File: src/rtl/sq_cmd_scheduler.sv
// NVMe submission-queue command scheduler: moves 16-word commands from a FIFO
// to the host-write engine, one SQ slot per command, then rings the tail doorbell.
module sq_cmd_scheduler #(
    parameter int SQ_DEPTH  = 64,
    parameter int CMD_WORDS = 16
) (
    input  logic        aclk,
    input  logic        aresetn,
    input  logic        enable,
    input  logic [14:0] fifo_data_count,
    input  logic [31:0] fifo_data,
    output logic        fifo_pop,
    output logic        m_valid,
    input  logic        m_ready,
    output logic [31:0] m_data,
    output logic [7:0]  m_slot,
    output logic [3:0]  m_word,
    output logic        m_last,
    input  logic        sq_head_valid,
    input  logic [7:0]  sq_head,
    output logic        db_valid,
    input  logic        db_ready,
    output logic [7:0]  db_value,
    output logic [7:0]  sq_tail,
    output logic [7:0]  sq_head_q,
    output logic        sq_full,
    output logic        underrun_err
);

    localparam int         PW        = (SQ_DEPTH > 1) ? $clog2(SQ_DEPTH) : 1;
    localparam logic [3:0] LAST_WORD = 4'(CMD_WORDS - 1);

    typedef enum logic [1:0] {IDLE, XFER, DOORBELL} state_t;

    state_t          state;
    logic [3:0]      word_cnt;
    logic [PW-1:0]   tail_q;
    logic [PW-1:0]   head_q;
    logic [PW-1:0]   tail_inc;
    logic            underrun_q;
    logic            in_xfer;
    logic            in_db;
    logic            has_data;
    logic            beat;
    logic            unused_head_hi;

    assign in_xfer  = (state == XFER);
    assign in_db    = (state == DOORBELL);
    assign has_data = (fifo_data_count != 15'd0);
    assign tail_inc = tail_q + PW'(1);

    // Beat outputs are gated by state so reset (which forces IDLE) zeroes them at once.
    assign m_valid  = in_xfer & has_data;
    assign fifo_pop = m_valid & m_ready;
    assign beat     = fifo_pop;
    assign m_data   = in_xfer ? fifo_data : 32'd0;
    assign m_slot   = in_xfer ? 8'(tail_q) : 8'd0;
    assign m_word   = in_xfer ? word_cnt : 4'd0;
    assign m_last   = in_xfer & (word_cnt == LAST_WORD);

    assign db_valid = in_db;
    assign db_value = in_db ? 8'(tail_q) : 8'd0;

    assign sq_tail      = 8'(tail_q);
    assign sq_head_q    = 8'(head_q);
    assign sq_full      = (tail_inc == head_q);
    assign underrun_err = underrun_q;

    // Only the low PW bits of the reported head are meaningful.
    assign unused_head_hi = ^sq_head;

    always_ff @(posedge aclk or negedge aresetn) begin
        if (!aresetn) begin
            state      <= IDLE;
            word_cnt   <= 4'd0;
            tail_q     <= '0;
            head_q     <= '0;
            underrun_q <= 1'b0;
        end else begin
            if (sq_head_valid)
                head_q <= sq_head[PW-1:0];
            case (state)
                IDLE: begin
                    if (enable && fifo_data_count >= 15'(CMD_WORDS) && !sq_full) begin
                        state    <= XFER;
                        word_cnt <= 4'd0;
                    end
                end
                XFER: begin
                    if (!has_data)
                        underrun_q <= 1'b1;
                    if (beat) begin
                        if (word_cnt == LAST_WORD) begin
                            tail_q   <= tail_inc;
                            word_cnt <= 4'd0;
                            state    <= DOORBELL;
                        end else begin
                            word_cnt <= word_cnt + 4'd1;
                        end
                    end
                end
                DOORBELL: begin
                    if (db_ready)
                        state <= IDLE;
                end
                default: state <= IDLE;
            endcase
        end
    end

endmodule

File: config.mk
export PLATFORM = asap7
export DESIGN_NAME = sq_cmd_scheduler
export DESIGN_NICKNAME = d
export VERILOG_FILES = /design/src/rtl/sq_cmd_scheduler.sv
export SDC_FILE = /design/constraint.sdc
export NUM_CORES = 1
export LEC_CHECK = 0
export BUFFER_PORTS_ARGS = -buffer_cell BUFx2_ASAP7_75t_R
export CORE_MARGIN = 1.5
export CORE_UTILIZATION = 40
export CORNER = TC
export DETAILED_ROUTE_END_ITERATION = 10
export PLACE_DENSITY = 0.83
export RECOVER_POWER = 100
export SLEW_MARGIN = 10
export SYNTH_ARGS = -nofsm -noshare
export SYNTH_HDL_FRONTEND = slang
export SYNTH_SLANG_ARGS = --single-unit
File: constraint.sdc
# times in ps, capacitances in fF
create_clock -name aclk -period 300 [get_ports aclk]
set_clock_uncertainty 20 [all_clocks]
set_input_delay 30 -clock aclk [delete_from_list [all_inputs] [get_ports aclk]]
set_output_delay 30 -clock aclk [all_outputs]
set_load 10 [all_outputs]
* Yosys cells after proc, flatten, opt, wreduce, memory -nomap -nowiden *
Cells that the tools add are included.

word-level totals
  output and inout bits = 74
  register bits = 19

operators by class
  equal/unequal tests = 8
  add/subtract/negate cells = 2
  magnitude comparators = 1
  bitwise gates (word level) = 4
  reductions and logical operators = 10
  multiplexer cells = 13

operator list
  cell                                                                                   number
  32-bit 2-to-1 mux                                                                      1
  4-bit 2-to-1 mux                                                                       4
  15-bit by 5-bit greater-or-equal comparator with 1-bit output (second input constant)  1
  15-bit nonzero test                                                                    1
  6-bit 2-to-1 mux                                                                       2
  2-bit 2-to-1 mux                                                                       4
  4-bit case mux with 2 select lines                                                     1
  6-bit by 1-bit adder with 6-bit output (second input constant)                         1
  6-bit == test                                                                          1
  2-bit inequality test (second input constant)                                          3
  2-bit case mux with 3 select lines                                                     1
  3-bit AND reduction                                                                    2
  4-bit by 1-bit adder with 4-bit output (second input constant)                         1
  4-bit == test (second input constant)                                                  1
  4-bit AND reduction                                                                    1
  1-bit AND                                                                              3
  2-bit by 1-bit == test with 1-bit output (second input constant)                       1
  2-bit == test (second input constant)                                                  1
  1-bit logical AND                                                                      2
  2-bit logical NOT                                                                      1
  2-bit by 1-bit inequality test with 1-bit output (second input constant)               1
  2-bit AND reduction                                                                    1
  2-bit nonzero test                                                                     1
  1-bit logical NOT                                                                      1
  1-bit NOT                                                                              1

* Longest topological paths before layout *
Gate-level depths: netlist (run 1).

  depth in word-level cells = 6
  gate-level depth with buffers = 6
  mapped depth without buffers = 6

* Worst setup path after synthesis (run 1) *
No wires, ideal clock.

  path type = register to register
  from = register head_q[1]
  to = register word_cnt[0]
  cell stages (with the launch flop) = 6
  library setup time = 19.2 ps
  period minus slack after synthesis = 316.3 ps
  path buffers = 0
  arrival time = 277.0 ps
  setup slack = -16.3 ps
  cell sequence = DFFASRHQNx1 -> INVx1 -> AND4x1 -> OA31x2 -> AND2x2 -> OA31x2

on the way
  cells in the longest elaborated chain, start to end = 5

RTL lines
  item                                    RTL line  text
  from (decl)                             38        logic [PW-1:0] head_q;
  from (signal assigned)                  81        head_q <= sq_head[PW-1:0];
  6-bit == test                           66        assign sq_full = (tail_inc == head_q);
  via sq_full                             26        output logic sq_full,
  1-bit logical NOT                       84        if (enable && fifo_data_count >= 15'(CMD_WORDS) && !sq_full) begin
  1-bit logical AND                       84
  2-bit inequality test (no source line)  -
  3-bit AND reduction (no source line)    -
  to (signal assigned)                    98        word_cnt <= word_cnt + 4'd1;
  to (decl)                               36        logic [3:0] word_cnt;

The timed path passes the listed nets, and every way through them passes these cells.
A chain may end at the register's enable or synchronous reset.

* Final worst setup path (run 1) *
  from = register tail_q[1]
  to = output sq_full

on the way
  cells in the longest elaborated chain, start to end = 2

RTL lines
  item                                    RTL line  text
  from (decl)                             37        logic [PW-1:0] tail_q;
  from (signal assigned)                  94        tail_q <= tail_inc;
  6-bit by 1-bit adder with 6-bit output  50        assign tail_inc = tail_q + PW'(1);
  6-bit == test                           66
  to (decl)                               26

Every way passes these cells.

==> flow_summary.json, run 1 <==
{
  "status": "finished with violations",
  "violations": "negative setup slack",
  "period_needed_ps": 329,
  "drt_iter0_drc": 73,
  "ios": 135,
  "ys_ff_latch": 19,
  "arrival_ps": 279,
  "worstReg2RegEnd": "word_cnt[0]",
  "ys_seq_area_share_pct": 31.5,
  "cts_tree": "built",
  "cts_buffer_depth": 2,
  "slew_headroom_pct": 73.5,
  "finalHoldWorstSlack_ps": 10.0,
  "yosysTopAreaCell": "DFFASRHQNx1",
  "cts-root-buf": "BUFx2",
  "synth.area.top_cells": "DFFASRHQNx1 31%, AND3x1 18%, XNOR2x1 6.9%",
  "critPathRequiredTime_ps": 250,
  "hold_class": "in -> reg",
  "power_density_nw_per_um2": 22900,
  "worst_pin_slew_ps": 84.8,
  "drv_slew": 0,
  "dieArea_sq_um": 112,
  "fin_ws_ps": -28.5,
  "cts_max_level": 1,
  "grt_pass1_wl_microns": 1200,
  "ys_types": 28,
  "ys_warn_count": 1,
  "p_int_uw": 357,
  "cts_made_buffers": 3,
  "endpoint_kind": "output port",
  "wl_microns": 785,
  "swShare_pct": 58.3,
  "antennaDiodeCount": 0,
  "regToRegStartpoint": "tail_q[1]",
  "vdd_drop_max_uv": 3920,
  "multiInputGateArea_sq_um": 12.7,
  "grt_pass1_vias": 2357,
  "clock_latency_ps": 47,
  "cts_num_sinks": 19,
  "wl_per_cell_microns": 1.90,
  "fillers": 338,
  "rows": 27,
  "routed_via_density": 5.83,
  "fmax_mhz": 3040,
  "num_vias": 2409,
  "reg2reg_setup_slack_ps": 17,
  "post-synth-top-area-fraction_pct": 31.5,
  "regArea_sq_um": 7.20,
  "p_sw_uw": 500,
  "syn_area_sq_um": 22.9,
  "max_cap_violations": 0,
  "syn-instance-count": 186,
  "min_from": "fifo_data_count[2]",
  "core-area_sq_um": 54.7,
  "p_leak_uw": 0.0308,
  "criticalPathCategory": "reg -> out",
  "syn_area_per_cell_sq_um": 0.123,
  "fin_crit_sh_pct": 110,
  "reg2reg_depth": 6,
  "cp-start-kind": "register",
  "min_path_cells": 5,
  "io_buffers": 124,
  "grt_overflow": 0,
  "sequentialPowerShare_pct": 13.7,
  "grt_max_degree": 34,
  "drive_gt1_share_pct": 54.6,
  "fin_util_pct": 68.4,
  "nets": 421,
  "p_clk_share_pct": 4.3,
  "grt_usage_pct": 8.33,
  "rsz0062_at_grt": "true",
  "power_frac_comb_pct": 81.9,
  "fp.dieH_microns": 10.6,
  "area_growth_pct": 63.4,
  "gp_congestion": 0.532,
  "fp.dieW_microns": 10.6,
  "start_util_pct": 41.8,
  "hold_violations": 0,
  "holdPathEnd": "underrun_err",
  "setup_viol": 6,
  "drc_errors": 0,
  "critPathMaxFanout": 6,
  "path_clk_slew_ps": 33,
  "drt_pass1_iterations": 4,
  "dpl.hpwl_microns": 615,
  "ant_nets": 0
}
-- placed cells by master (no fill, tap or decap), types with 3 or more instances in the layout --
master,count
XNOR2x1,9
BUFx2,105
BUFx6f,4
TIEHIx1,19
OR3x1,10
BUFx3,57
INVx2,6
OR4x1,5
AND2x2,3
XNOR2x2,5
AO21x1,7
TIELOx1,8
OAI21x1,7
INVx1,13
NAND2x1,4
OR2x2,4
DFFASRHQNx1,19
NOR2x1,12
AND3x1,47
-- worst max-delay path: stages (launching register included) --
cell	delay, ps
DFFASRHQNx1	83
OR5x1	56
XNOR2x1	25
AND3x1	20
AND2x2	24
BUFx6f	23
-- Yosys cell counts --
master	n
AND3x1	47
DFFASRHQNx1	19
BUFx2	17
INVx1	17
NOR2x1	11
OR3x1	10
XNOR2x1	9
AO21x1	7
OAI21x1	7
OR4x1	5
XNOR2x2	5
NAND2x1	4
OR2x2	4
AND2x2	3
BUFx6f	3
AND3x2	2
AO21x2	2
BUFx4f	2
INVx2	2
OA31x2	2
AND4x1	1
INVx3	1
NOR2x2	1
NOR3x1	1
OR5x1	1
TIEHIx1	1
TIELOx1	1
XOR2x2	1
-- cell type report --
class                           instances  area share (%)
Timing Repair Buffer                  166            36.0
Multi-Input combinational cell        123            33.9
Sequential cell                        19            19.3
Tap cell                               54            4.21
Tie cell                               27            3.16
Inverter                               20            2.65
Clock buffer                            4           0.779
-- through the flow --
stage	worst slack (ps)	instances	cell area [sq um]	setup TNS (ps)	power (uW)
4_1_cts	-29.4	410	36.7	-29.4	835
6_report	-28.5	413	37.4	-45.6	857
3_3_place_gp	9.71	374	33.4	0	758
2_1_floorplan	4.14	211	24.0	0	646
3_5_place_dp	6.95	374	33.4	0	763
5_1_grt	-37.4	413	37.4	-107	881
-- repair_timing --
action,4_1_cts,5_1_grt
pin swaps,6,1
setup buffers,8,2
gates resized for setup,20,38
gates cloned,1,0
endpoints found under the setup margin,41,37
hold buffers,23,1
endpoints found under the hold margin,26,1
-- worst max path at each step --
| stage | start | to | slack (ps) | depth (start not counted) |
|---|---|---|---|---|
| final | tail_q[1] | sq_full | -29 | 5 |
| after global routing | tail_q[1] | sq_full | -37 | 5 |
| after CTS | tail_q[2] | sq_full | -29 | 5 |
| after detailed placement | tail_q[1] | sq_full | 7 | 5 |
| after global placement | tail_q[1] | sq_full | 10 | 5 |
| after floorplan | tail_q[0] | word_cnt[0] | 4 | 6 |
-- power by group through the flow --
stage | clock network (uW) | registers (uW) | logic [uW]
3_5_place_dp | 0 | 121 | 641
6_report | 37.1 | 118 | 702
5_1_grt | 39.2 | 119 | 723
3_3_place_gp | 0 | 121 | 638
2_1_floorplan | 0 | 119 | 527
4_1_cts | 36.9 | 118 | 680
-- flip-flops by register name, summed over array words and instances (netlist names) --
signal / flops
state: 2
head_q: 6
underrun_err: 1
tail_q: 6
word_cnt: 4
-- routing by layer --
metal | part of all wire, % | vias to the layer above | global-route usage (%) | routed length (microns)
M3 | 45 | 200 | 16.5 | 354
M1 | - | 913 | - | -
M2 | 31 | 1205 | 15.1 | 241
M6 | 0 | 0 | 0 | 0
M5 | 11 | 0 | 4.47 | 87
M4 | 13 | 91 | 4.68 | 101
M7 | 0 | - | 0 | 0
-- kinds of logic after synthesis --
family          count (synthesis)  share of synthesized area [%]
compound gates                 18                           9.04
xor+xnor                       15                           11.1
buf+inv                        42                           12.4
flops                          19                           31.5
other cells                     2                          0.382
simple gates                   90                           35.6
Power figures use the tool's default switching activity.
==> run 2, diff against run 1 <==
SETUP_SLACK_MARGIN = 10.0   (was default)
==> flow_summary.json, run 2 (synthesis gave the netlist of run 1 again) <==
{
  "ios": 135,
  "arrival_ps": 277,
  "fmax_mhz": 3060,
  "criticalPathCategory": "reg -> out",
  "cts_num_sinks": 19,
  "grt_overflow": 0,
  "fillers": 288,
  "setup_viol": 3,
  "cts_tree": "built",
  "path_delay_family": "flip-flops",
  "grt_max_degree": 21,
  "critPathMaxFanout": 4,
  "endpoint_kind": "output port",
  "cpMaxStageDelayCell": "DFFASRHQNx1",
  "critPathRequiredTime_ps": 250,
  "io_buffers": 124,
  "slowest_delay_ps": 74,
  "place_area_sq_um": 33.7,
  "mostFrequentLayoutCells": "111 x BUFx2, 56 x BUFx3, 46 x AND3x1",
  "area_growth_pct": 72.9,
  "drt_pass1_iterations": 4,
  "routed_via_density": 5.78,
  "wl_per_cell_microns": 1.93,
  "slew_headroom_pct": 74.1,
  "antennaDiodeCount": 0,
  "fin_ws_ps": -27.0,
  "hold_violations": 0,
  "fin_cells": 427,
  "rsz0062_at_grt": "true",
  "worstReg2RegEnd": "word_cnt[0]",
  "cts-root-buf": "BUFx2",
  "final_common_cell": "BUFx2",
  "violations": "negative setup slack",
  "top_regs": "head_q x6, tail_q x6, word_cnt x4",
  "grt_pass1_wl_microns": 1200,
  "cp-start-kind": "register",
  "reg2reg_setup_slack_ps": -4,
  "wl_microns": 825,
  "dieArea_sq_um": 112,
  "min_path_cells": 5,
  "drive_gt1_share_pct": 56.6,
  "drv_slew": 0,
  "regToRegStartpoint": "tail_q[1]",
  "path_clk_slew_ps": 32,
  "drc_errors": 0,
  "holdPathEnd": "underrun_err",
  "nets": 435,
  "grt_usage_pct": 8.37,
  "vdd_drop_max_uv": 4090,
  "fp.dieH_microns": 10.6,
  "status": "finished with violations",
  "reg2reg_depth": 8,
  "fp.dieW_microns": 10.6,
  "cts_max_level": 1,
  "grt_pass1_vias": 2309,
  "num_vias": 2470,
  "clock_latency_ps": 45,
  "p_leak_uw": 0.0354,
  "core-area_sq_um": 54.7,
  "crit_chain": "BUFx3, XNOR2x2, AND3x1, OA31x2, AND2x4, BUFx12f",
  "start_util_pct": 41.8,
  "dpl.hpwl_microns": 616,
  "worst_pin_slew_ps": 82.9,
  "cts_buffer_depth": 2,
  "design_area_sq_um": 39.6,
  "place_ws_ps": 10.7,
  "ant_nets": 0,
  "period_needed_ps": 327,
  "drt_iter0_drc": 109,
  "critPathBufInv": 2,
  "power_density_nw_per_um2": 23000,
  "hold_class": "in -> reg",
  "max_cap_violations": 0,
  "rows": 27,
  "min_from": "fifo_data_count[2]",
  "gp_congestion": 0.522,
  "cts_made_buffers": 3,
  "placed_cells": 376,
  "fin_crit_sh_pct": 109
}
==> run 2: repair_timing <==
item | in CTS | in global routing
setup buffers | 13 | 5
endpoints found under the setup margin | 42 | 28
pin swaps | 5 | 4
resized for setup | 79 | 25
hold buffers | 24 | 0
endpoints found under the hold margin | 26 | 0
cloned | 4 | 1
==> run 2: metrics by stage <==
stage	hold WS, ps	setup TNS (ps)	utilization [%]	power (uW)
after floorplan	-11.2	0	-	649
after global placement	23.7	0	61.6	767
after detailed placement	23.8	0	61.6	772
after CTS	6.59	-28.1	71.4	903
after global routing	7.67	-161	72.3	934
final	7.63	-33.0	72.3	910
==> run 2: worst max path at each step <==
stage | start | end | depth (start not counted)
2_1_floorplan | state[0] | m_data[21] | 5
3_3_place_gp | tail_q[2] | sq_full | 5
3_5_place_dp | tail_q[2] | sq_full | 5
4_1_cts | tail_q[1] | sq_full | 6
5_1_grt | tail_q[1] | sq_full | 6
6_report | tail_q[1] | sq_full | 6
==> run 2: cell type report <==
cell class	count	area (sq um)	area share, %
Clock buffer	4	0.292	0.737
Inverter	20	0.977	2.47
Multi-Input combinational cell	123	13.0	32.9
Sequential cell	19	7.20	18.2
Tap cell	54	1.57	3.98
Tie cell	27	1.18	2.98
Timing Repair Buffer	180	15.3	38.7
==> run 2: metal layers <==
layer	up-vias	track usage [%]	wire (microns)
M1	940	-	-
M2	1280	18.5	318
M3	210	15.9	358
M4	40	4.03	115
M5	0	2.33	32
M6	0	0	0
M7	-	0	0
==> run 2: tightest hold or removal path, cell delays in order <==
cell     delay [ps]
BUFx2            13
OR4x1            14
INVx1             9
NAND2x1          15
OAI21x1          10
==> run 2: power by group <==
part	leakage, uW	switching, uW	internal [uW]
combinational	0.0317	472	286
sequential	0.00336	20.3	95.5
clock	0.000273	22.3	13.6
==> run 3, diff against run 2 <==
ABC_AREA = 1   (was default)
HOLD_SLACK_MARGIN = 12.0   (was default)
PLACE_DENSITY = 0.79   (was 0.83)
clock period = 305 ps   (was 300 ps; I/O delays follow)
==> flow_summary.json, run 3 <==
{
  "start_util_pct": 40.7,
  "grt_pass1_vias": 2851,
  "grt_max_degree": 35,
  "worst_pin_slew_ps": 91.3,
  "cp-start-kind": "register",
  "synthTopCellsByCount": "53 x AND3x1, 32 x NOR2x1, 25 x INVx1",
  "routed_via_density": 5.63,
  "rows": 31,
  "fin_util_pct": 65.3,
  "fin_ws_ps": -53.3,
  "hold_class": "in -> reg",
  "min_path_cells": 3,
  "critPathRequiredTime_ps": 255,
  "mostFrequentLayoutCells": "113 x BUFx2, 72 x BUFx3, 51 x AND3x1",
  "cts_max_level": 1,
  "arrival_ps": 308,
  "status": "finished with violations",
  "final_common_cell": "BUFx2",
  "reg2reg_depth": 12,
  "cts_num_sinks": 19,
  "finalHoldWorstSlack_ps": 12.2,
  "ys_types": 30,
  "ios": 135,
  "io_buffers": 124,
  "ys_warn_count": 1,
  "gp_congestion": 0.522,
  "wl_microns": 858,
  "core-area_sq_um": 71.0,
  "clock_latency_ps": 47,
  "vdd_drop_max_uv": 3860,
  "syn_area_sq_um": 28.9,
  "fp.dieW_microns": 11.5,
  "power_density_nw_per_um2": 13000,
  "drive_gt1_share_pct": 49.2,
  "synth-adder-area-share_pct": 0,
  "fillers": 393,
  "cts_made_buffers": 3,
  "cts_tree": "built",
  "critPathMaxFanout": 8,
  "area_growth_pct": 60.6,
  "criticalPathCategory": "reg -> out",
  "dpl.hpwl_microns": 699,
  "max_cap_violations": 0,
  "ys_async_sr_fraction_pct": 100,
  "synth_compound_gate_area_share_pct": 18.1,
  "yosysTopAreaCell": "DFFASRHQNx1",
  "synth.area.top_cells": "DFFASRHQNx1 25%, AND3x1 16%, NOR2x1 9.7%",
  "endpoint_kind": "output port",
  "antennaDiodeCount": 0,
  "setup_viol": 10,
  "period_needed_ps": 358,
  "placed_cells": 469,
  "grt_pass1_wl_microns": 1390,
  "ys_seq_area_share_pct": 25.0,
  "ant_nets": 0,
  "top_regs": "head_q x6, tail_q x6, word_cnt x4",
  "grt_usage_pct": 7.77,
  "drt_pass1_iterations": 2,
  "drv_slew": 0,
  "fin_cells": 513,
  "num_vias": 2888,
  "wl_per_cell_microns": 1.67,
  "post-synth-top-area-fraction_pct": 25.0,
  "regArea_sq_um": 7.20,
  "syn-instance-count": 251,
  "syn_area_per_cell_sq_um": 0.115,
  "fmax_mhz": 2790,
  "path_clk_slew_ps": 36,
  "slew_headroom_pct": 71.5,
  "cts_buffer_depth": 2,
  "drc_errors": 0,
  "place_ws_ps": -14.6,
  "synth_most_common_cell": "AND3x1",
  "fp.dieH_microns": 11.5,
  "synth_xor_area_share_pct": 2.22,
  "nets": 513,
  "cts-root-buf": "BUFx2",
  "hold_violations": 0,
  "violations": "negative setup slack",
  "multiInputGateArea_sq_um": 18.2,
  "p_leak_uw": 0.0449,
  "rsz0062_at_grt": "true",
  "fin_crit_sh_pct": 117,
  "yosys.area_share.simple_pct": 40.9,
  "ys.flop_type": "DFFASRHQNx1",
  "dieArea_sq_um": 132,
  "grt_overflow": 0,
  "synth_comb_area_leader": "simple AND/OR/NAND/NOR gates",
  "ys_ff_latch": 19,
  "drt_iter0_drc": 40
}
## run 3: cell types whose count changed after synthesis, sizes merged, moves of 11 or more
| cell | change |
|---|---|
| INV | +11 |
| AOI21 | +18 |
| XNOR2 | -13 |
| NOR2 | +21 |
| NAND2 | +18 |
## run 3: repair_timing
action                                 CTS  global route
setup buffers                           13             2
gates resized for setup                 51            30
endpoints found under the hold margin   29             0
hold buffers                            26             0
setup endpoints to repair               46            53
pin swaps                               14             6
## run 3: final timing paths
| check | start | to | slack [ps] |
|---|---|---|---|
| max | tail_q[0] | sq_full | -53 |
| min | sq_head_valid | head_q[2] | 12 |
| max reg2reg | tail_q[0] | word_cnt[0] | -48 |
| min reg2reg | underrun_err | underrun_err | 36 |
| max in group asynchronous | aresetn | tail_q[4] | 218 |
| min in group asynchronous | aresetn | head_q[1] | 16 |
## run 3: routing by layer
metal	global-route usage, %	vias to the layer above	wire (microns)	part of all wire (%)
M5	1.91	0	33	3.8
M6	0	0	0	0
M1	-	1181	-	-
M3	14.7	204	377	44
M7	0	-	0	0
M4	3.77	37	115	13
M2	17.6	1466	332	39
## run 3: final cells by class
type	instances	area share [%]
tap	62	3.90
tie	27	2.55
clock buffer	4	0.629
sequential	19	15.5
inverter	31	3.18
timing repair buffer	195	34.9
multi-input combinational	175	39.3
## run 3: kinds of logic (layout without fill, tap and decap cells)
| group | count (synthesis) | count (layout) |
|---|---|---|
| and+or+nand+nor | 123 | 123 |
| buffers and inverters | 55 | 230 |
| AOI/OAI and AO/OA | 48 | 48 |
| DFF | 19 | 19 |
| xor gates and xnor gates | 4 | 4 |
| other | 2 | 27 |
## run 3: per-stage QoR
step | cell area, sq um | setup TNS, ps | total power, uW
after global placement | 41.4 | -61.2 | 513
after floorplan | 30.1 | -133 | 427
after CTS | 45.9 | -181 | 606
after detailed placement | 41.4 | -69.9 | 515
after global routing | 46.3 | -557 | 620
final | 46.3 | -278 | 603
## run 3: critical path: stages (launching register included)
cell and delay [ps]:
DFFASRHQNx1 78, BUFx6f 31, XNOR2x2 39, NAND2x1 13, AOI21x1 11, NAND2x1 14
NOR2x1 13, NAND2x1 16, NOR2x1 16, BUFx6f 26
## run 3: report_power, final
group | switching, uW | total, uW | internal, uW | leakage (uW)
sequential | 8.90 | 77.6 | 68.7 | 0.00323
combinational | 322 | 488 | 166 | 0.0415
clock | 23.5 | 36.9 | 13.4 | 0.000273
total | 355 | 603 | 248 | 0.0449
